**config.mk**
```make
export PLATFORM = asap7
export DESIGN_NAME = apb_bus_arbiter
export DESIGN_NICKNAME = d
export VERILOG_FILES = /design/src/rtl/apb_bus_arbiter.sv
export SDC_FILE = /design/constraint.sdc
export NUM_CORES = 1
export LEC_CHECK = 0
export BUFFER_PORTS_ARGS = -buffer_cell BUFx2_ASAP7_75t_R
export CELL_PAD_IN_SITES_DETAIL_PLACEMENT = 1
export CELL_PAD_IN_SITES_GLOBAL_PLACEMENT = 1
export CORE_ASPECT_RATIO = 1.2
export CORE_UTILIZATION = 32
export CORNER = BC
export DETAILED_ROUTE_END_ITERATION = 7
export PLACE_DENSITY = 0.83
export SLEW_MARGIN = 20
export SYNTH_ARGS = -nofsm -noshare
export SYNTH_HDL_FRONTEND = slang
export SYNTH_SLANG_ARGS = --single-unit
```
**constraint.sdc**
```tcl
# times in ps, capacitances in fF
create_clock -name PCLK -period 206 [get_ports PCLK]
set_clock_uncertainty 15 [all_clocks]
set_input_delay 41.2 -clock PCLK [delete_from_list [all_inputs] [get_ports PCLK]]
set_output_delay 41.2 -clock PCLK [all_outputs]
set_load 1 [all_outputs]
```
**src/rtl/apb_bus_arbiter.sv**
```systemverilog
// Two-requester round-robin arbiter in front of a single APB master.
// A granted transfer runs IDLE -> ISSUE (one-cycle request pulse) -> WAIT,
// and ends on the downstream ready pulse or on a wait-cycle timeout.
// A timeout completes the transfer towards the requester with err=1.
module apb_bus_arbiter #(
  parameter int unsigned TIMEOUT = 16
) (
  input  logic        PCLK,
  input  logic        PRESET,
  // requester 0 (CPU)
  input  logic        req0_transfer,
  input  logic        req0_write,
  input  logic [31:0] req0_addr,
  input  logic [31:0] req0_wdata,
  output logic        req0_ready,
  output logic        req0_err,
  output logic [31:0] req0_rdata,
  // requester 1 (DMA)
  input  logic        req1_transfer,
  input  logic        req1_write,
  input  logic [31:0] req1_addr,
  input  logic [31:0] req1_wdata,
  output logic        req1_ready,
  output logic        req1_err,
  output logic [31:0] req1_rdata,
  // downstream APB master
  output logic        transfer,
  output logic        write,
  output logic [31:0] addr,
  output logic [31:0] wdata,
  input  logic        ready,
  input  logic [31:0] rdata,
  // status
  output logic [1:0]  grant,
  output logic [7:0]  timeout_cnt
);

  typedef enum logic [1:0] {
    IDLE  = 2'd0,
    ISSUE = 2'd1,
    WAIT  = 2'd2
  } state_t;

  // The abort fires in the WAIT cycle whose count would reach TIMEOUT-1,
  // so the register is compared against one less than that.
  localparam logic [7:0] WAIT_LIMIT = 8'(TIMEOUT - 2);

  state_t      state_reg, state_next;
  logic [1:0]  grant_reg, grant_next;
  logic        last_grant_reg, last_grant_next;   // 0 = req0, 1 = req1
  logic        write_reg, write_next;
  logic [31:0] addr_reg, addr_next;
  logic [31:0] wdata_reg, wdata_next;
  logic [7:0]  wait_cnt_reg, wait_cnt_next;
  logic [7:0]  timeout_cnt_reg, timeout_cnt_next;

  logic        done;       // downstream ready accepted this cycle
  logic        abort;      // wait budget exhausted this cycle
  logic        pick_req1;  // arbitration result while in IDLE

  // State and latched-request registers; reset clears everything.
  always_ff @(posedge PCLK or negedge PRESET) begin
    if (!PRESET) begin
      state_reg       <= IDLE;
      grant_reg       <= 2'b00;
      last_grant_reg  <= 1'b1;
      write_reg       <= 1'b0;
      addr_reg        <= 32'h0;
      wdata_reg       <= 32'h0;
      wait_cnt_reg    <= 8'h0;
      timeout_cnt_reg <= 8'h0;
    end else begin
      state_reg       <= state_next;
      grant_reg       <= grant_next;
      last_grant_reg  <= last_grant_next;
      write_reg       <= write_next;
      addr_reg        <= addr_next;
      wdata_reg       <= wdata_next;
      wait_cnt_reg    <= wait_cnt_next;
      timeout_cnt_reg <= timeout_cnt_next;
    end
  end

  // Next-state logic: arbitration, wait counting, completion and timeout.
  always_comb begin
    state_next       = state_reg;
    grant_next       = grant_reg;
    last_grant_next  = last_grant_reg;
    write_next       = write_reg;
    addr_next        = addr_reg;
    wdata_next       = wdata_reg;
    wait_cnt_next    = wait_cnt_reg;
    timeout_cnt_next = timeout_cnt_reg;
    done             = 1'b0;
    abort            = 1'b0;
    // On a tie the requester that was not served last wins.
    pick_req1        = req1_transfer & (~req0_transfer | ~last_grant_reg);

    case (state_reg)
      IDLE: begin
        // A late downstream ready here is simply ignored.
        if (req0_transfer || req1_transfer) begin
          grant_next    = pick_req1 ? 2'b10 : 2'b01;
          write_next    = pick_req1 ? req1_write : req0_write;
          addr_next     = pick_req1 ? req1_addr  : req0_addr;
          wdata_next    = pick_req1 ? req1_wdata : req0_wdata;
          wait_cnt_next = 8'h0;
          state_next    = ISSUE;
        end
      end
      ISSUE: begin
        if (ready) begin
          done = 1'b1;
        end else begin
          state_next = WAIT;
        end
      end
      WAIT: begin
        if (ready) begin
          done = 1'b1;
        end else if (wait_cnt_reg == WAIT_LIMIT) begin
          abort = 1'b1;
        end else begin
          wait_cnt_next = wait_cnt_reg + 8'd1;
        end
      end
      default: begin
        state_next = IDLE;
      end
    endcase

    if (done || abort) begin
      state_next      = IDLE;
      grant_next      = 2'b00;
      last_grant_next = grant_reg[1];
    end

    if (abort && (timeout_cnt_reg != 8'hFF)) begin
      timeout_cnt_next = timeout_cnt_reg + 8'd1;
    end
  end

  // Per-requester response steering: only the granted side ever sees a response.
  logic [1:0]  ready_vec;
  logic [1:0]  err_vec;
  logic [31:0] rdata_vec [2];

  genvar gi;
  generate
    for (gi = 0; gi < 2; gi++) begin : g_resp
      assign ready_vec[gi] = (done | abort) & grant_reg[gi];
      assign err_vec[gi]   = abort & grant_reg[gi];
      assign rdata_vec[gi] = (done & grant_reg[gi]) ? rdata : 32'h0;
    end
  endgenerate

  assign req0_ready  = ready_vec[0];
  assign req0_err    = err_vec[0];
  assign req0_rdata  = rdata_vec[0];
  assign req1_ready  = ready_vec[1];
  assign req1_err    = err_vec[1];
  assign req1_rdata  = rdata_vec[1];

  assign transfer    = (state_reg == ISSUE);
  assign write       = write_reg;
  assign addr        = addr_reg;
  assign wdata       = wdata_reg;
  assign grant       = grant_reg;
  assign timeout_cnt = timeout_cnt_reg;

endmodule

```
**asap7_excerpts/config.mk**
```make
# From asap7/config.mk (excerpt)
# The design's config.mk overrides what is set with ?=.
export DONT_USE_CELLS          = *x1p*_ASAP7* *xp*_ASAP7*
export DONT_USE_CELLS          += SDF* ICG*
export PLACE_DENSITY ?= 0.60
export MIN_ROUTING_LAYER       ?= M2
export MIN_CLK_ROUTING_LAYER   ?= M4
export MAX_ROUTING_LAYER       ?= M7
```
**asap7_excerpts/tech.lef**
```lef
# From asap7/lef/asap7_tech_1x_201209.lef (excerpt)
LAYER M1
  TYPE ROUTING ;
  DIRECTION VERTICAL ;
  PITCH 0.036 ;
  WIDTH 0.018 ;
END M1
LAYER M2
  TYPE ROUTING ;
  DIRECTION HORIZONTAL ;
  WIDTH 0.018 ;
  PITCH 0.045 0.036 ;
END M2
LAYER M3
  TYPE ROUTING ;
  DIRECTION VERTICAL ;
  PITCH 0.036 ;
  WIDTH 0.018 ;
END M3
LAYER M4
  TYPE ROUTING ;
  DIRECTION HORIZONTAL ;
  PITCH 0.048 ;
  WIDTH 0.024 ;
END M4
LAYER M5
  TYPE ROUTING ;
  DIRECTION VERTICAL ;
  PITCH 0.048 ;
  WIDTH 0.024 ;
END M5
LAYER M6
  TYPE ROUTING ;
  DIRECTION HORIZONTAL ;
  PITCH 0.064 ;
  WIDTH 0.032 ;
END M6
LAYER M7
  TYPE ROUTING ;
  DIRECTION VERTICAL ;
  PITCH 0.064 ;
  WIDTH 0.032 ;
  TYPE ROUTING ;
  DIRECTION VERTICAL ;
END M7
# From asap7/lef/asap7sc7p5t_28_R_1x_220121a.lef (excerpt)
SITE asap7sc7p5t
  CLASS CORE ;
  SIZE 0.054 BY 0.270 ;
END asap7sc7p5t
```
**asap7_excerpts/setRC.tcl**
```tcl
# From asap7/setRC.tcl (excerpt)
# Resistance in kohm and capacitance in fF, per um of wire. Final timing uses extracted values instead.
set_layer_rc -layer M2 -resistance 4.62311E-02 -capacitance 1.84542E-01
set_layer_rc -layer M3 -resistance 3.63251E-02 -capacitance 1.53955E-01
set_layer_rc -layer M4 -resistance 2.03083E-02 -capacitance 1.89434E-01
set_layer_rc -layer M5 -resistance 1.93005E-02 -capacitance 1.71593E-01
set_layer_rc -layer M6 -resistance 1.18619E-02 -capacitance 1.76146E-01
set_layer_rc -layer M7 -resistance 1.25311E-02 -capacitance 1.47030E-01
set_wire_rc -signal -resistance 3.23151E-02 -capacitance 1.73323E-01
set_wire_rc -clock -resistance 5.13971E-02 -capacitance 1.44549E-01
```
**asap7_excerpts/cells.lib**
```liberty
/* Parts of the Liberty data used for synthesis and timing (excerpt, values as in the source).
   Cells: for some kinds of gate, the type with the most instances after synthesis (run 1). Some
   cells of the worst setup path after synthesis (run 1) are included. Delay tables are given for
   some arcs of that path. The other tables are samples, cut to their first index points. Units and
   nominal conditions, the same in each file, are given once. Everything else is left out. */
/* asap7/lib/NLDM/asap7sc7p5t_INVBUF_RVT_FF_nldm_220122.lib.gz */
library (asap7sc7p5t_INVBUF_RVT_FF_nldm_211120) {
  delay_model : table_lookup;
  capacitive_load_unit (1,ff);
  leakage_power_unit : "1pW";
  time_unit : "1ps";
  voltage_unit : "1V";
  input_threshold_pct_fall : 50;
  input_threshold_pct_rise : 50;
  nom_temperature : 0;
  nom_voltage : 0.77;
  output_threshold_pct_fall : 50;
  output_threshold_pct_rise : 50;
  slew_lower_threshold_pct_fall : 10;
  slew_lower_threshold_pct_rise : 10;
  slew_upper_threshold_pct_fall : 90;
  slew_upper_threshold_pct_rise : 90;
  operating_conditions (PVT_0P77V_0C) {
    process : 1;
    temperature : 0;
    voltage : 0.77;
  }
  lu_table_template (delay_template_7x7_x1) {
    variable_1 : input_net_transition;
    variable_2 : total_output_net_capacitance;
  }
  cell (BUFx2_ASAP7_75t_R) {
    area : 0.0729;
    pin (Y) {
      direction : output;
      function : "A";
      max_capacitance : 92.16;
      timing () {
        related_pin : "A";
        timing_sense : positive_unate;
        timing_type : combinational;
        cell_rise (delay_template_7x7_x1) {
          index_1 ("5, 10, 20, 40, 80, 160, 320");
          index_2 ("1.44, 2.88, 5.76, 11.52, 23.04, 46.08, 92.16");
          values ( \
            "12.833, 15.1458, 19.2469, 27.0069, 42.2618, 72.6543, 133.354", \
            "14.375, 16.6819, 20.7855, 28.5441, 43.7948, 74.1835, 134.892", \
            "17.1077, 19.4002, 23.4934, 31.2509, 46.5124, 76.8973, 137.61", \
            "20.8177, 23.184, 27.2907, 35.1222, 50.3904, 80.7705, 141.482", \
            "25.6039, 28.1015, 32.3042, 40.0777, 55.4388, 85.8452, 146.558", \
            "31.6728, 34.398, 38.8072, 46.5747, 61.8341, 92.0182, 152.527", \
            "38.4882, 41.6179, 46.4592, 54.3858, 69.8277, 100.137, 160.306" \
          );
        }
      }
    }
    pin (A) {
      direction : input;
      capacitance : 0.577042;
    }
  }
  cell (INVx1_ASAP7_75t_R) {
    area : 0.04374;
    leakage_power () {
      value : 32.6162;
    }
    pin (Y) {
      direction : output;
      function : "!A";
      max_capacitance : 46.08;
    }
    pin (A) {
      direction : input;
      capacitance : 0.683716;
    }
  }
}
/* asap7/lib/NLDM/asap7sc7p5t_SIMPLE_RVT_FF_nldm_211120.lib.gz */
library (asap7sc7p5t_SIMPLE_RVT_FF_nldm_250407) {
  lu_table_template (delay_template_7x7) {
    variable_1 : input_net_transition;
    variable_2 : total_output_net_capacitance;
  }
  cell (AND3x1_ASAP7_75t_R) {
    area : 0.08748;
    cell_leakage_power : 64.4823;
    leakage_power () {
      value : 64.4823;
    }
    pin (Y) {
      direction : output;
      function : "(A * B * C)";
      max_capacitance : 46.08;
      timing () {
        related_pin : "C";
        timing_sense : positive_unate;
        timing_type : combinational;
        cell_rise (delay_template_7x7) {
          index_1 ("5, 10, 20, 40, 80, 160, 320");
          index_2 ("0.72, 1.44, 2.88, 5.76, 11.52, 23.04, 46.08");
          values ( \
            "17.1344, 19.7394, 24.1915, 32.1907, 47.435, 77.6336, 137.918", \
            "17.804, 20.4043, 24.8589, 32.8505, 48.1122, 78.3154, 138.603", \
            "19.0026, 21.6116, 26.0782, 34.0846, 49.3432, 79.5548, 139.834", \
            "20.7297, 23.4116, 27.9541, 36.0842, 51.4143, 81.6178, 141.896", \
            "23.4045, 26.1564, 30.7353, 38.9204, 54.353, 84.6764, 144.965", \
            "27.0181, 29.9648, 34.7576, 43.1155, 58.604, 88.9535, 149.403", \
            "31.4445, 34.7351, 39.9432, 48.6956, 64.5387, 95.1238, 155.654" \
          );
        }
      }
    }
    pin (A) {
      direction : input;
      capacitance : 0.653322;
    }
    pin (B) {
      direction : input;
      capacitance : 0.612447;
    }
    pin (C) {
      direction : input;
      capacitance : 0.645417;
    }
  }
  cell (NAND2x1_ASAP7_75t_R) {
    area : 0.08748;
    cell_leakage_power : 73.0228;
    leakage_power () {
      value : 73.0228;
    }
    pin (Y) {
      direction : output;
      function : "(!A) + (!B)";
      max_capacitance : 46.08;
    }
    pin (A) {
      direction : input;
      capacitance : 1.07898;
    }
    pin (B) {
      direction : input;
      capacitance : 1.08055;
    }
  }
}
/* asap7/lib/NLDM/asap7sc7p5t_SEQ_RVT_FF_nldm_220123.lib */
library (asap7sc7p5t_SEQ_RVT_FF_nldm_220123) {
  lu_table_template (delay_template_7x7) {
    variable_1 : input_net_transition;
    variable_2 : total_output_net_capacitance;
  }
  power_lut_template (passive_power_template_7x1) {
    variable_1 : input_transition_time;
  }
  cell (DFFASRHQNx1_ASAP7_75t_R) {
    area : 0.37908;
    leakage_power () {
      value : 190.671;
    }
    pin (QN) {
      direction : output;
      function : "IQN";
      max_capacitance : 46.08;
      timing () {
        related_pin : "CLK";
        timing_sense : non_unate;
        timing_type : rising_edge;
        cell_fall (delay_template_7x7) {
          index_1 ("5, 10, 20, 40, 80, 160, 320");
          index_2 ("0.72, 1.44, 2.88, 5.76, 11.52, 23.04, 46.08");
          values ( \
            "36.5224, 40.4407, 46.7566, 56.3899, 71.9257, 99.6584, 153.253", \
            "38.0546, 41.9779, 48.2945, 57.9249, 73.4601, 101.169, 154.744", \
            "40.8568, 44.7739, 51.0991, 60.73, 76.2625, 103.966, 157.508", \
            "45.0069, 48.9207, 55.2367, 64.8754, 80.4174, 108.155, 161.747", \
            "50.5199, 54.4289, 60.7485, 70.3828, 85.9414, 113.695, 167.257", \
            "57.7569, 61.6462, 67.9493, 77.5765, 93.1119, 120.851, 174.49", \
            "66.8251, 70.6945, 76.9778, 86.5942, 102.135, 129.85, 183.41" \
          );
        }
      }
    }
    pin (CLK) {
      direction : input;
      capacitance : 0.503152;
      internal_power () {
        when : "(!D * !RESETN * !SETN * !QN)";
        rise_power (passive_power_template_7x1) {
          index_1 ("5, 10, 20");
          values ( \
            "0.3345, 0.32966, 0.324972" \
          );
        }
      }
    }
    pin (D) {
      direction : input;
      capacitance : 0.623429;
    }
    pin (RESETN) {
      direction : input;
      capacitance : 0.802909;
    }
    pin (SETN) {
      direction : input;
      capacitance : 1.16446;
    }
    ff (IQN,IQNN) {
      clear : "!SETN";
      clocked_on : "CLK";
      next_state : "!D";
      preset : "!RESETN";
    }
  }
}
```
## Word-level counts from Yosys, hierarchy flattened

Index checks and enable logic that the tools add are counted.

| word-level totals | value |
|---|---|
| bits of input ports | 167 |
| bits in latches | 0 |
| flip-flop bits (word level) | 86 |
| memory bits (writable) | 0 |
| output and inout bits | 144 |
| memory bits (read-only) | 0 |
| logic and storage cells | 65 |
| memories kept | 0 |

| operators by class | value |
|---|---|
| eq/ne operators | 10 |
| muxes and demuxes | 22 |
| $lt $le $gt $ge | 0 |
| $add $sub $neg | 2 |
| divide/modulo/power cells | 0 |
| bitwise gates (word level) | 11 |
| multipliers | 0 |
| reductions and logical operators | 12 |
| shifts and indexed selects | 0 |

Operators with widths:

| kind | count |
|---|---|
| 32-bit 2-to-1 mux | 4 |
| 8-bit 2-to-1 mux | 3 |
| 8-bit by 1-bit adder with 8-bit output, second input constant | 2 |
| 8-bit case mux with 2 select lines | 1 |
| 2-bit 2-to-1 mux | 7 |
| 8-bit by 4-bit == test with 1-bit output, second input constant | 1 |
| 2-bit inequality test, second input constant | 4 |
| 8-bit inequality test, second input constant | 1 |
| 1-bit AND | 7 |
| 1-bit 2-to-1 mux | 6 |
| 2-bit case mux with 3 select lines | 1 |
| 2-bit nonzero test | 3 |
| 2-bit AND reduction | 2 |
| 4-bit AND reduction | 1 |
| 3-bit by 2-bit inequality test with 1-bit output, second input constant | 1 |
| 3-bit inequality test, second input constant | 1 |
| 3-bit AND reduction | 1 |
| 2-bit by 1-bit == test with 1-bit output, second input constant | 1 |
| 2-bit == test, second input constant | 1 |
| 2-bit zero test | 1 |
| 1-bit logical OR | 2 |
| 1-bit NOT | 2 |
| 1-bit bitwise OR | 2 |
| 2-bit OR reduction | 1 |
| 1-bit logical AND | 1 |

## Depth between registers and ports, before layout

Gate-level depths: netlist (run 1).

| depth | value |
|---|---|
| word-level depth | 7 |
| gate-level depth with buffers | 7 |
| gate-level depth less buffers | 5 |

## Worst setup path before layout (run 1)

No wires, ideal clock.

| timing path | value |
|---|---|
| path type | register to output |
| start | reg state_reg[1] |
| end | out req0_rdata[10] |
| cell stages (with the launch flop) | 6 |
| setup slack | -14.0 ps |
| arrival | 163.8 ps |
| required time | 149.8 ps |
| buffers on the path | 2 |
| cell sequence | DFFASRHQNx1 XOR2x2 AND2x2 BUFx2 BUFx2 AND3x1 |

| between the ends | value |
|---|---|
| word-level cells in the longest chain between the ends | 5 |
| elaborated cells between the ends (all ways) | 6 |
| those cells by class | eq/ne (2); mux (2); bitwise (1); reduce/logical (1) |

RTL lines:

| item | line | RTL |
|---|---|---|
| start, declared | 48 | `state_t state_reg, state_next;` |
| start signal, assigned | 73 | `state_reg <= state_next;` |
| 2-bit by 1-bit == test with 1-bit output or 2-bit == test (tied branches) | 99 | `case (state_reg)` |
| 2-bit OR reduction (no source line) * | n/a |  |
| 1-bit 2-to-1 mux * | n/a |  |
| 1-bit AND * | 153 | `assign rdata_vec[gi] = (done & grant_reg[gi]) ? rdata : 32'h0;` |
| 32-bit 2-to-1 mux * | 153 |  |
| end, declared | 17 | `output logic [31:0] req0_rdata,` |

Mark *: on every way between the ends. The rest lies on a longest branch, timed or not.

## Worst setup path in the final report (run 1)

| timing path | value |
|---|---|
| start | reg state_reg[1] |
| end | out req1_rdata[18] |

| between the ends | value |
|---|---|
| word-level cells in the longest chain between the ends | 5 |
| elaborated cells between the ends (all ways) | 6 |
| those cells by class | eq/ne (2); mux (2); bitwise (1); reduce/logical (1) |

RTL lines:

| item | line | RTL |
|---|---|---|
| 2-bit by 1-bit == test with 1-bit output or 2-bit == test (tied branches) | 99 |  |
| 2-bit OR reduction (no source line) * | n/a |  |
| 1-bit 2-to-1 mux * | n/a |  |
| 1-bit AND * | 153 |  |
| 32-bit 2-to-1 mux * | 153 |  |
| end, declared | 25 | `output logic [31:0] req1_rdata,` |

Marked as above.

## Cells and area after synthesis (run 1), for the excerpt's cell types

Instances and area:

| cell | count | total area (µm²) |
|---|---|---|
| INVx1 | 149 | 6.517 |
| DFFASRHQNx1 | 86 | 32.601 |
| NAND2x1 | 70 | 6.124 |
| AND3x1 | 68 | 5.949 |
| BUFx2 | 36 | 2.624 |
| types not in the excerpt (28) | 210 | 23.867 |
| all cells | 619 | 77.682 |

## Worst setup path after synthesis (run 1), arc by arc

No wires, ideal clock.

| launch | value |
|---|---|
| path type | register to output |
| clock arrival at the launching flip-flop | 0.0 ps |

Arcs:

| cell | pins | edge in and out | input transition (ps) | fanout | load (fF) | arc delay (ps) | arrival at the output (ps) |
|---|---|---|---|---|---|---|---|
| DFFASRHQNx1 | CLK -> QN | rise -> fall | 0.0 | 8 | 5.16 | 52.8 | 52.8 |
| XOR2x2 | A -> Y | fall -> rise | 37.6 | 1 | 0.58 | 29.4 | 82.2 |
| AND2x2 | B -> Y | rise -> rise | 6.9 | 2 | 1.82 | 15.8 | 98.0 |
| BUFx2 | A -> Y | rise -> rise | 9.5 | 10 | 6.04 | 21.0 | 119.0 |
| BUFx2 | A -> Y | rise -> rise | 20.8 | 10 | 6.45 | 24.6 | 143.6 |
| AND3x1 | C -> Y | rise -> rise | 22.2 | 1 | 1.00 | 20.2 | 163.8 |

| at the end point | value |
|---|---|
| arrival | 163.8 ps |
| required time | 149.8 ps |
| setup slack | -14.0 ps |

==> results of run 1 <==
## path summary, 6_finish.rpt
kind	slack, ps	to	cells past startpoint	from
max reg2reg	-28	addr[8]	11	state_reg[1]
max in group asynchronous	126	addr[8]	4	PRESET
min reg2reg	24	wdata[16]	1	wdata[16]
max	-55	req1_rdata[18]	5	state_reg[1]
min in group asynchronous	11	timeout_cnt[7]	4	PRESET
min	2	addr[2]	4	req1_addr[2]
## Yosys cell counts, drive strengths merged
library cell    n  area (µm²)
AND2           14        1.28
AND3           69        6.05
AND4            3       0.321
AND5            1       0.292
AO21            3       0.262
AOI21          66        7.70
AOI211          1       0.175
BUF            43        3.27
DFFASRHQN      86        32.6
INV           151        6.65
NAND2          70        6.12
NAND3           2       0.321
NOR2            9       0.787
NOR3            1       0.160
OA21            4       0.408
OA211          67        7.81
OAI21           5       0.583
OR2             1      0.0875
OR3             7       0.627
OR4             3       0.306
OR5             3       0.350
TIEHI           1      0.0437
XNOR2           7        1.15
XOR2            2       0.321
## logic make-up (layout without fill, tap and decap cells)
| family | count (synthesis) | in the layout | synth area share [%] |
|---|---|---|---|
| buf+inv | 194 | 586 | 12.8 |
| xor+xnor | 9 | 9 | 1.90 |
| compound gates | 146 | 146 | 21.8 |
| flops | 86 | 86 | 42.0 |
| simple gates | 183 | 183 | 21.5 |
| other cells | 1 | 86 | 0.0563 |
## power by group through the flow
| stage | sequential, µW | combinational (µW) | clock [µW] |
|---|---|---|---|
| after floorplan | 1250 | 1390 | 0 |
| after global placement | 1260 | 2020 | 0 |
| after global routing | 1260 | 2630 | 379 |
| after CTS | 1250 | 2180 | 363 |
| after detailed placement | 1270 | 2040 | 0 |
| final | 1250 | 2520 | 357 |
## area by class of cell
cell class                      instances  area [µm²]
Fill cell                            1777         117
Tap cell                              124        3.62
Clock inverter                          5       0.642
Multi-Input combinational cell        338        35.6
Clock buffer                           10       0.991
Tie cell                               86        3.76
Timing Repair Buffer                  420        36.2
Sequential cell                        86        32.6
Inverter                              151        6.69
## worst max-delay path: cells and delay by family (launching register included)
| kind | cells | cell delay (ps) |
|---|---|---|
| flip-flops | 1 | 49 |
| AND/OR/NAND/NOR | 2 | 39 |
| buffers and inverters | 2 | 34 |
| XOR/XNOR | 1 | 28 |
## layer usage
layer	up-vias	GRT usage, %
M1	2837	-
M2	3907	16.8
M3	449	18.4
M4	138	4.62
M5	0	3.13
M6	0	0
M7	-	0
## metrics by stage
stage                     hold slack, ps  cell area (µm²)  cells
after floorplan                    0.408             82.1    704
after global placement              24.0              110   1143
after detailed placement            24.3              110   1143
after CTS                          0.151              114   1172
after global routing              -0.527              120   1220
final                               1.92              120   1220
## what timing repair did
item                       4_1_cts  5_1_grt
setup buffers                    7       19
resized for setup               71       42
hold endpoints to repair         8       18
setup endpoints to repair       78      145
gates cloned                     2       11
hold buffers                     6       18
pin swaps                       62       31
==> impl_metrics.ini, run 1 <==
[status]
status = finished, violations left
violations = setup timing

[floorplanning]
rows = 62
dieArea_um2 = 309
start_util_pct = 32.8
core-area_um2 = 237
die_h_um = 19.1
pin_count = 311
die_w_um = 16.2

[routing]
wl_per_cell_um = 2.04
wirelength_mm = 2.49
m2Wirelength_um = 806
detail_route.drc_violations = 0
viasPerCell = 6.01
via_count = 7331
firstDrtPassIters = 3
ant_nets = 0
route.m3.wl_mm = 1.25
top_layer = M5
drtIter0Drc = 112
dr_wl_m4_um = 311

[finish]
num_antenna_cells = 0
final_cell_mix = BUFx2 (289), INVx1 (146), BUFx3 (88)
final_nets = 1259
drive_above_1_share_pct = 49.2
fin_util_pct = 50.7
final_common_cell = BUFx2
syn2layout_area_growth_pct = 54.7

[global_routing]
overflow = 0
grt_first_pass_wirelength_mm = 3.52
grt_usage_pct = 8.80
grt_pass1_vias = 7121
grt_max_degree = 48

[power_and_ir_drop]
p_per_area_nw_per_um2 = 34300
ir_drop_mv = 7.82
switching_share_pct = 39.0
p_leak_uw = 0.0682
finalPower_uw = 4120
p_clk_share_pct = 8.6
pwr-share-comb_pct = 61.1
seq_power_share_pct = 30.3
p_int_uw = 2510
power_switching_uw = 1610

[sta]
hold_viol = 0
fin_crit_ps = 261
tightest_slew_ps = 106
post-route-period-util_pct = 127
drv_slew = 0
finalWorstSetupSlack_ps = -54.9
rsz0062_at_grt = true
slew_headroom_pct = 66.9
fmax_ghz = 3.83
tns_ps = -4815
setup_violations = 142

[setup_path]
cp_slowest_stage_delay_ps = 49
crit_path_cell_trace = XOR2x2, AND2x4, BUFx24, AND3x1, BUFx3
worstPathRequired_ps = 150
end_kind = output port
arrival_ps = 205
cp_max_fo = 20
start_kind = flip-flop
crit_type = reg -> out
critPathSlowestCell = DFFASRHQNx1

[clock_tree]
htreeDepth = 3
cts_buffer_depth = 2
clkTransAtPathRegs_ps = 20
clkLatencyLatePin_ps = 48
cts_made_buffers = 9
cts_tree = built
cts-root-buf = BUFx4
clock-sinks = 86

[hold_path]
hold_path.class = in -> reg

[placed_design]
gp_congestion = 0.549
dp_hpwl_mm = 1.88
place_ws_ps = -1.26
io_buffers = 310

[logic_synthesis]
seq_area_frac_synth_pct = 42.0
ys_warn_count = 1
avgSynthCellArea_um2 = 0.125
syn-cell-area_um2 = 77.7
synth_seq_cells = 86
post_synth_num_cell_types = 33
synthCells = 619

[job]
drv_cap = 0
Power figures use the tool's default switching activity.
==> run 2: changes to the inputs <==
--- a/config.mk
+++ b/config.mk
@@ -13,6 +13,7 @@
 export CORNER = BC
 export DETAILED_ROUTE_END_ITERATION = 7
 export PLACE_DENSITY = 0.83
+export SETUP_SLACK_MARGIN = 40.0
 export SLEW_MARGIN = 20
 export SYNTH_ARGS = -nofsm -noshare
 export SYNTH_HDL_FRONTEND = slang
==> run 2 against run 1 <==
  * The flow still finishes with violations (setup timing)
  * Largest power group unchanged
  * Critical path depth unchanged
  * Power increased by 20%
  * Clock-buffer cell count up 2
  * Worst hold slack better by 0.39 ps
  * First-iteration DRC count shrank 31%
==> impl_metrics.ini, run 2 (synthesis gave the netlist of run 1 again) <==
[status]
status = finished, violations left
violations = setup timing

[clock_tree]
cts-root-buf = BUFx4
cts_tree = built
clkLatencyLatePin_ps = 50
cts_buffer_depth = 2
htreeDepth = 3
clkTransAtPathRegs_ps = 21
clock-sinks = 86
cts_made_buffers = 9

[global_routing]
grt_first_pass_wirelength_mm = 3.95
grt_max_degree = 41
grt_pass1_vias = 7504
grt_usage_pct = 10.0
overflow = 0

[sta]
tns_ps = -5584
finalWorstSetupSlack_ps = -60.1
rsz0062_at_grt = true
setup_violations = 146
post-route-period-util_pct = 129
slew_headroom_pct = 80.4
tightest_slew_ps = 62.7
fin_crit_ps = 266
fmax_ghz = 3.76
drv_slew = 0
hold_viol = 0

[power_and_ir_drop]
ir_drop_mv = 10.8
finalPower_uw = 4930
p_per_area_nw_per_um2 = 36900
p_leak_uw = 0.0822

[placed_design]
dp_hpwl_mm = 1.92
gp_congestion = 0.538
io_buffers = 310
place_ws_ps = -3.55

[finish]
fin_util_pct = 56.4
drive_above_1_share_pct = 54.4
fillCellCount = 1808
num_antenna_cells = 0
final_nets = 1367
final_cell_mix = BUFx3 (253), BUFx2 (208), INVx1 (140)
final_common_cell = BUFx3
syn2layout_area_growth_pct = 72.0

[setup_path]
cp_slowest_stage_delay_ps = 49
start_kind = flip-flop
worstPathRequired_ps = 150
crit_type = reg -> out
cp_num_buf_inv = 2
ff2ff_setup_slack_ps = -29
end_kind = output port
arrival_ps = 210
reg2reg_from = state_reg[1]
crit_path_cell_trace = XOR2x2, AND2x6, BUFx6f, AND3x1, BUFx3
critPathSlowestCell = DFFASRHQNx1
cp_max_fo = 6
crit_path_start = state_reg[1]
critPathTopFamily = flip-flops

[routing]
detail_route.drc_violations = 0
drtIter0Drc = 77
ant_nets = 0
wl_per_cell_um = 2.28
wirelength_mm = 3.03
viasPerCell = 6.06
via_count = 8060
firstDrtPassIters = 4

[hold_path]
hold_path.class = in -> reg
hold_start = req1_wdata[13]

[floorplanning]
start_util_pct = 32.8
pin_count = 311
dieArea_um2 = 309
core-area_um2 = 237
die_h_um = 19.1
rows = 62
die_w_um = 16.2

[job]
drv_cap = 0
-- run 2: cell count changes in the layout (fill, tap and decap cells not counted), sizes merged --
cell	change
BUF	+108
CKINVDC	-1
AND2	+2
-- run 2: what timing repair did --
item                                    CTS  global route
gates cloned                              5            13
setup buffers                            38            71
gates resized for setup                 130           123
endpoints found under the setup margin  229           230
hold buffers                             20            19
pin swaps                                31            50
hold endpoints to repair                 29            19
-- run 2: worst min-delay path: stages --
cell and delay, ps:
BUFx2 11, INVx1 4, OA211x2 18, AOI21x1 6
-- run 2: cell type report --
cell class / instances / area [µm²] / share of cell area [%]
repair buffers: 526 / 48.6 / 36.4
multi-input cells: 340 / 36.4 / 27.2
flip-flops and latches: 86 / 32.6 / 24.4
inverters: 151 / 6.84 / 5.12
tie cells: 86 / 3.76 / 2.82
well taps: 124 / 3.62 / 2.71
clock buffers: 12 / 1.46 / 1.09
clock inverters: 4 / 0.335 / 0.251
-- run 2: where the power goes --
group	internal, µW	switching (µW)
Combinational	1930	1380
Sequential	1020	181
Clock	188	229
-- run 2: worst paths after layout --
path | end | cells past startpoint
worst max-delay path | req0_rdata[14] | 5
worst min-delay path | wdata[13] | 4
worst max register to register | addr[10] | 10
worst min register to register | addr[0] | 1
max in group asynchronous | wdata[7] | 5
min in group asynchronous | last_grant_reg | 4
-- run 2: metal layers --
layer | GRT usage (%) | wire (µm) | share of wire (%) | vias to the layer above
M7 | 0 | 0 | 0 | -
M6 | 0 | 0 | 0 | 0
M5 | 3.57 | 126 | 4.2 | 0
M4 | 5.23 | 365 | 12 | 129
M3 | 20.9 | 1590 | 53 | 537
M2 | 19.3 | 946 | 31 | 4338
M1 | - | - | - | 3056
-- run 2: through the flow --
step,hold WS (ps),instances,instance area (µm²)
3_3_place_gp,24.0,1147,110
2_1_floorplan,0.408,704,82.7
6_report,2.31,1329,134
5_1_grt,0.173,1329,134
4_1_cts,0.0357,1226,121
3_5_place_dp,24.3,1147,110
==> run 3: changes to the inputs <==
--- a/config.mk
+++ b/config.mk
@@ -5,14 +5,14 @@
 export SDC_FILE = /design/constraint.sdc
 export NUM_CORES = 1
 export LEC_CHECK = 0
-export BUFFER_PORTS_ARGS = -buffer_cell BUFx2_ASAP7_75t_R
 export CELL_PAD_IN_SITES_DETAIL_PLACEMENT = 1
 export CELL_PAD_IN_SITES_GLOBAL_PLACEMENT = 1
 export CORE_ASPECT_RATIO = 1.2
-export CORE_UTILIZATION = 32
+export CORE_UTILIZATION = 42
 export CORNER = BC
 export DETAILED_ROUTE_END_ITERATION = 7
-export PLACE_DENSITY = 0.83
+export DONT_BUFFER_PORTS = 1
+export PLACE_DENSITY = 0.82
 export SETUP_SLACK_MARGIN = 40.0
 export SLEW_MARGIN = 20
 export SYNTH_ARGS = -nofsm -noshare
==> run 3 against run 2 <==
  * The flow still finishes with violations (setup timing)
  * Routed wire length is 1.6% higher
  * Via count is 4.0% lower
  * Global-route usage is 3.9 points higher
  * Combinational power down 14%
  * Sequential share of layout area grew 3.6 points
  * Cell count decreased by 16%
  * Register-to-register slack better by 8 ps
  * Clock-buffer cell count rose by 1
  * Setup slack improved by 13 ps
  * First-iteration DRC count grew to 2.7 times the previous value
  * Sequential power about the same
  * Non-clock buffer count decreased by 200
  * Critical path type unchanged
  * Largest power group unchanged
==> impl_metrics.ini, run 3 (synthesis gave the netlist of run 1 again) <==
[global_routing]
grtUsagem2_pct = 23.6
grt_first_pass_wirelength_mm = 4.19
grt_max_degree = 85
use_m3_pct = 31.9
grt_usage_pct = 13.9
grt_pass1_vias = 7448
busiest_layer = M3
overflow = 0
grt_use_m4_pct = 5.08

[placed_design]
io_buffers = 0
dp_hpwl_mm = 1.53
gp_congestion = 0.592

[finish]
syn2layout_area_growth_pct = 49.6
final_nets = 1165
final_common_cell = BUFx2
num_antenna_cells = 0
drive_above_1_share_pct = 45.4
final_cell_mix = BUFx2 (153), INVx1 (139), BUFx3 (123)

[hold_path]
hold_path.class = in -> reg

[clock_tree]
clkLatencyLatePin_ps = 50
clock-sinks = 86
cts_tree = built
clkTransAtPathRegs_ps = 25
cts_buffer_depth = 2
cts_made_buffers = 9
htreeDepth = 3
cts-root-buf = BUFx4

[floorplanning]
rows = 54
start_util_pct = 43.1
die_h_um = 16.9
die_w_um = 14.4
pin_count = 311
core-area_um2 = 180
dieArea_um2 = 244

[routing]
firstDrtPassIters = 4
dr_wl_m4_um = 325
ant_nets = 0
detail_route.drc_violations = 0
wirelength_mm = 3.08
drtIter0Drc = 207
via_count = 7736
wl_per_cell_um = 2.77
route.m3.wl_mm = 1.62
viasPerCell = 6.96
m2Wirelength_um = 854

[status]
violations = setup timing
status = finished, violations left

[setup_path]
crit_end = req1_rdata[8]
worstPathRequired_ps = 150
reg2reg_from = state_reg[1]
start_kind = flip-flop
crit_path_start = state_reg[1]
reg2reg_depth = 9
cp_max_fo = 8
ff2ff_setup_slack_ps = -22
crit_type = reg -> out
end_kind = output port
arrival_ps = 197
r2r-end = wdata[16]

[power_and_ir_drop]
p_leak_uw = 0.0666
finalPower_uw = 4470
p_per_area_nw_per_um2 = 38400
ir_drop_mv = 8.66

[sta]
hold_viol = 0
setup_violations = 141
drv_slew = 0
fin_crit_ps = 253
slew_headroom_pct = 41.8
rsz0062_at_grt = true
tightest_slew_ps = 186
post-route-period-util_pct = 123
fmax_ghz = 3.95
whs_ps = 2.15
finalWorstSetupSlack_ps = -47.5

[job]
drv_cap = 0
==> run 3: changes by cell type in the layout (fill, tap and decap cells not counted), moves of 4 or more <==
cell	change
BUFx16f	+6
AND2x4	-4
BUFx12f	-10
BUFx3	-130
BUFx2	-55
BUFx6f	-11
==> run 3: cell type report <==
class,instances,area [µm²]
multi-input combinational,338,36.0
timing repair buffer,326,31.8
tap,108,3.15
sequential,86,32.6
tie,86,3.76
fill,1420,64.0
inverter,151,6.90
clock inverter,3,0.539
clock buffer,13,1.41
==> run 3: worst max-delay path: stages, from the launching register on <==
cell and delay [ps]:
DFFASRHQNx1 51, XOR2x2 29, AND2x6 23, BUFx24 22, AND3x1 21
==> run 3: timing repair <==
item                       CTS  global route
hold buffers               146             4
cloned                      16             2
pin swaps                   34            22
setup endpoints to repair  229           229
hold endpoints to repair   154             4
setup buffers               81            52
==> run 3: worst min path at each step <==
stage                   start             end  slack [ps]  depth (start not counted)
4_1_cts        req1_wdata[29]       wdata[29]        0.01                          4
3_5_place_dp           PRESET       wdata[12]          17                          0
5_1_grt        req1_wdata[22]       wdata[22]        -0.8                          4
6_report       req1_wdata[27]       wdata[27]           2                          4
2_1_floorplan          PRESET  last_grant_reg         0.4                          0
3_3_place_gp           PRESET       wdata[12]          16                          0
==> run 3: through the flow <==
stage | setup TNS [ps] | utilization [%] | instances | setup slack (ps) | cell area, µm²
after global routing | -4717 | 64.5 | 1111 | -53.4 | 116
after detailed placement | -58.2 | 47.3 | 794 | -5.43 | 85.2
after CTS | -4054 | 60.9 | 1053 | -47.0 | 110
after global placement | -6.24 | 47.3 | 794 | -2.87 | 85.2
after floorplan | 0 | - | 704 | 0.633 | 82.7
final | -4136 | 64.5 | 1111 | -47.5 | 116
==> run 3: layer usage <==
metal | up-vias | share of wire [%]
M1 | 2649 | -
M2 | 4142 | 28
M3 | 688 | 52
M4 | 255 | 11
M5 | 2 | 9.1
M6 | 0 | 0
M7 | - | 0
==> run 3: power by group <==
group / switching, µW / internal (µW)
Clock: 239 / 174
Combinational: 1300 / 1540
Sequential: 192 / 1020
Total: 1730 / 2740
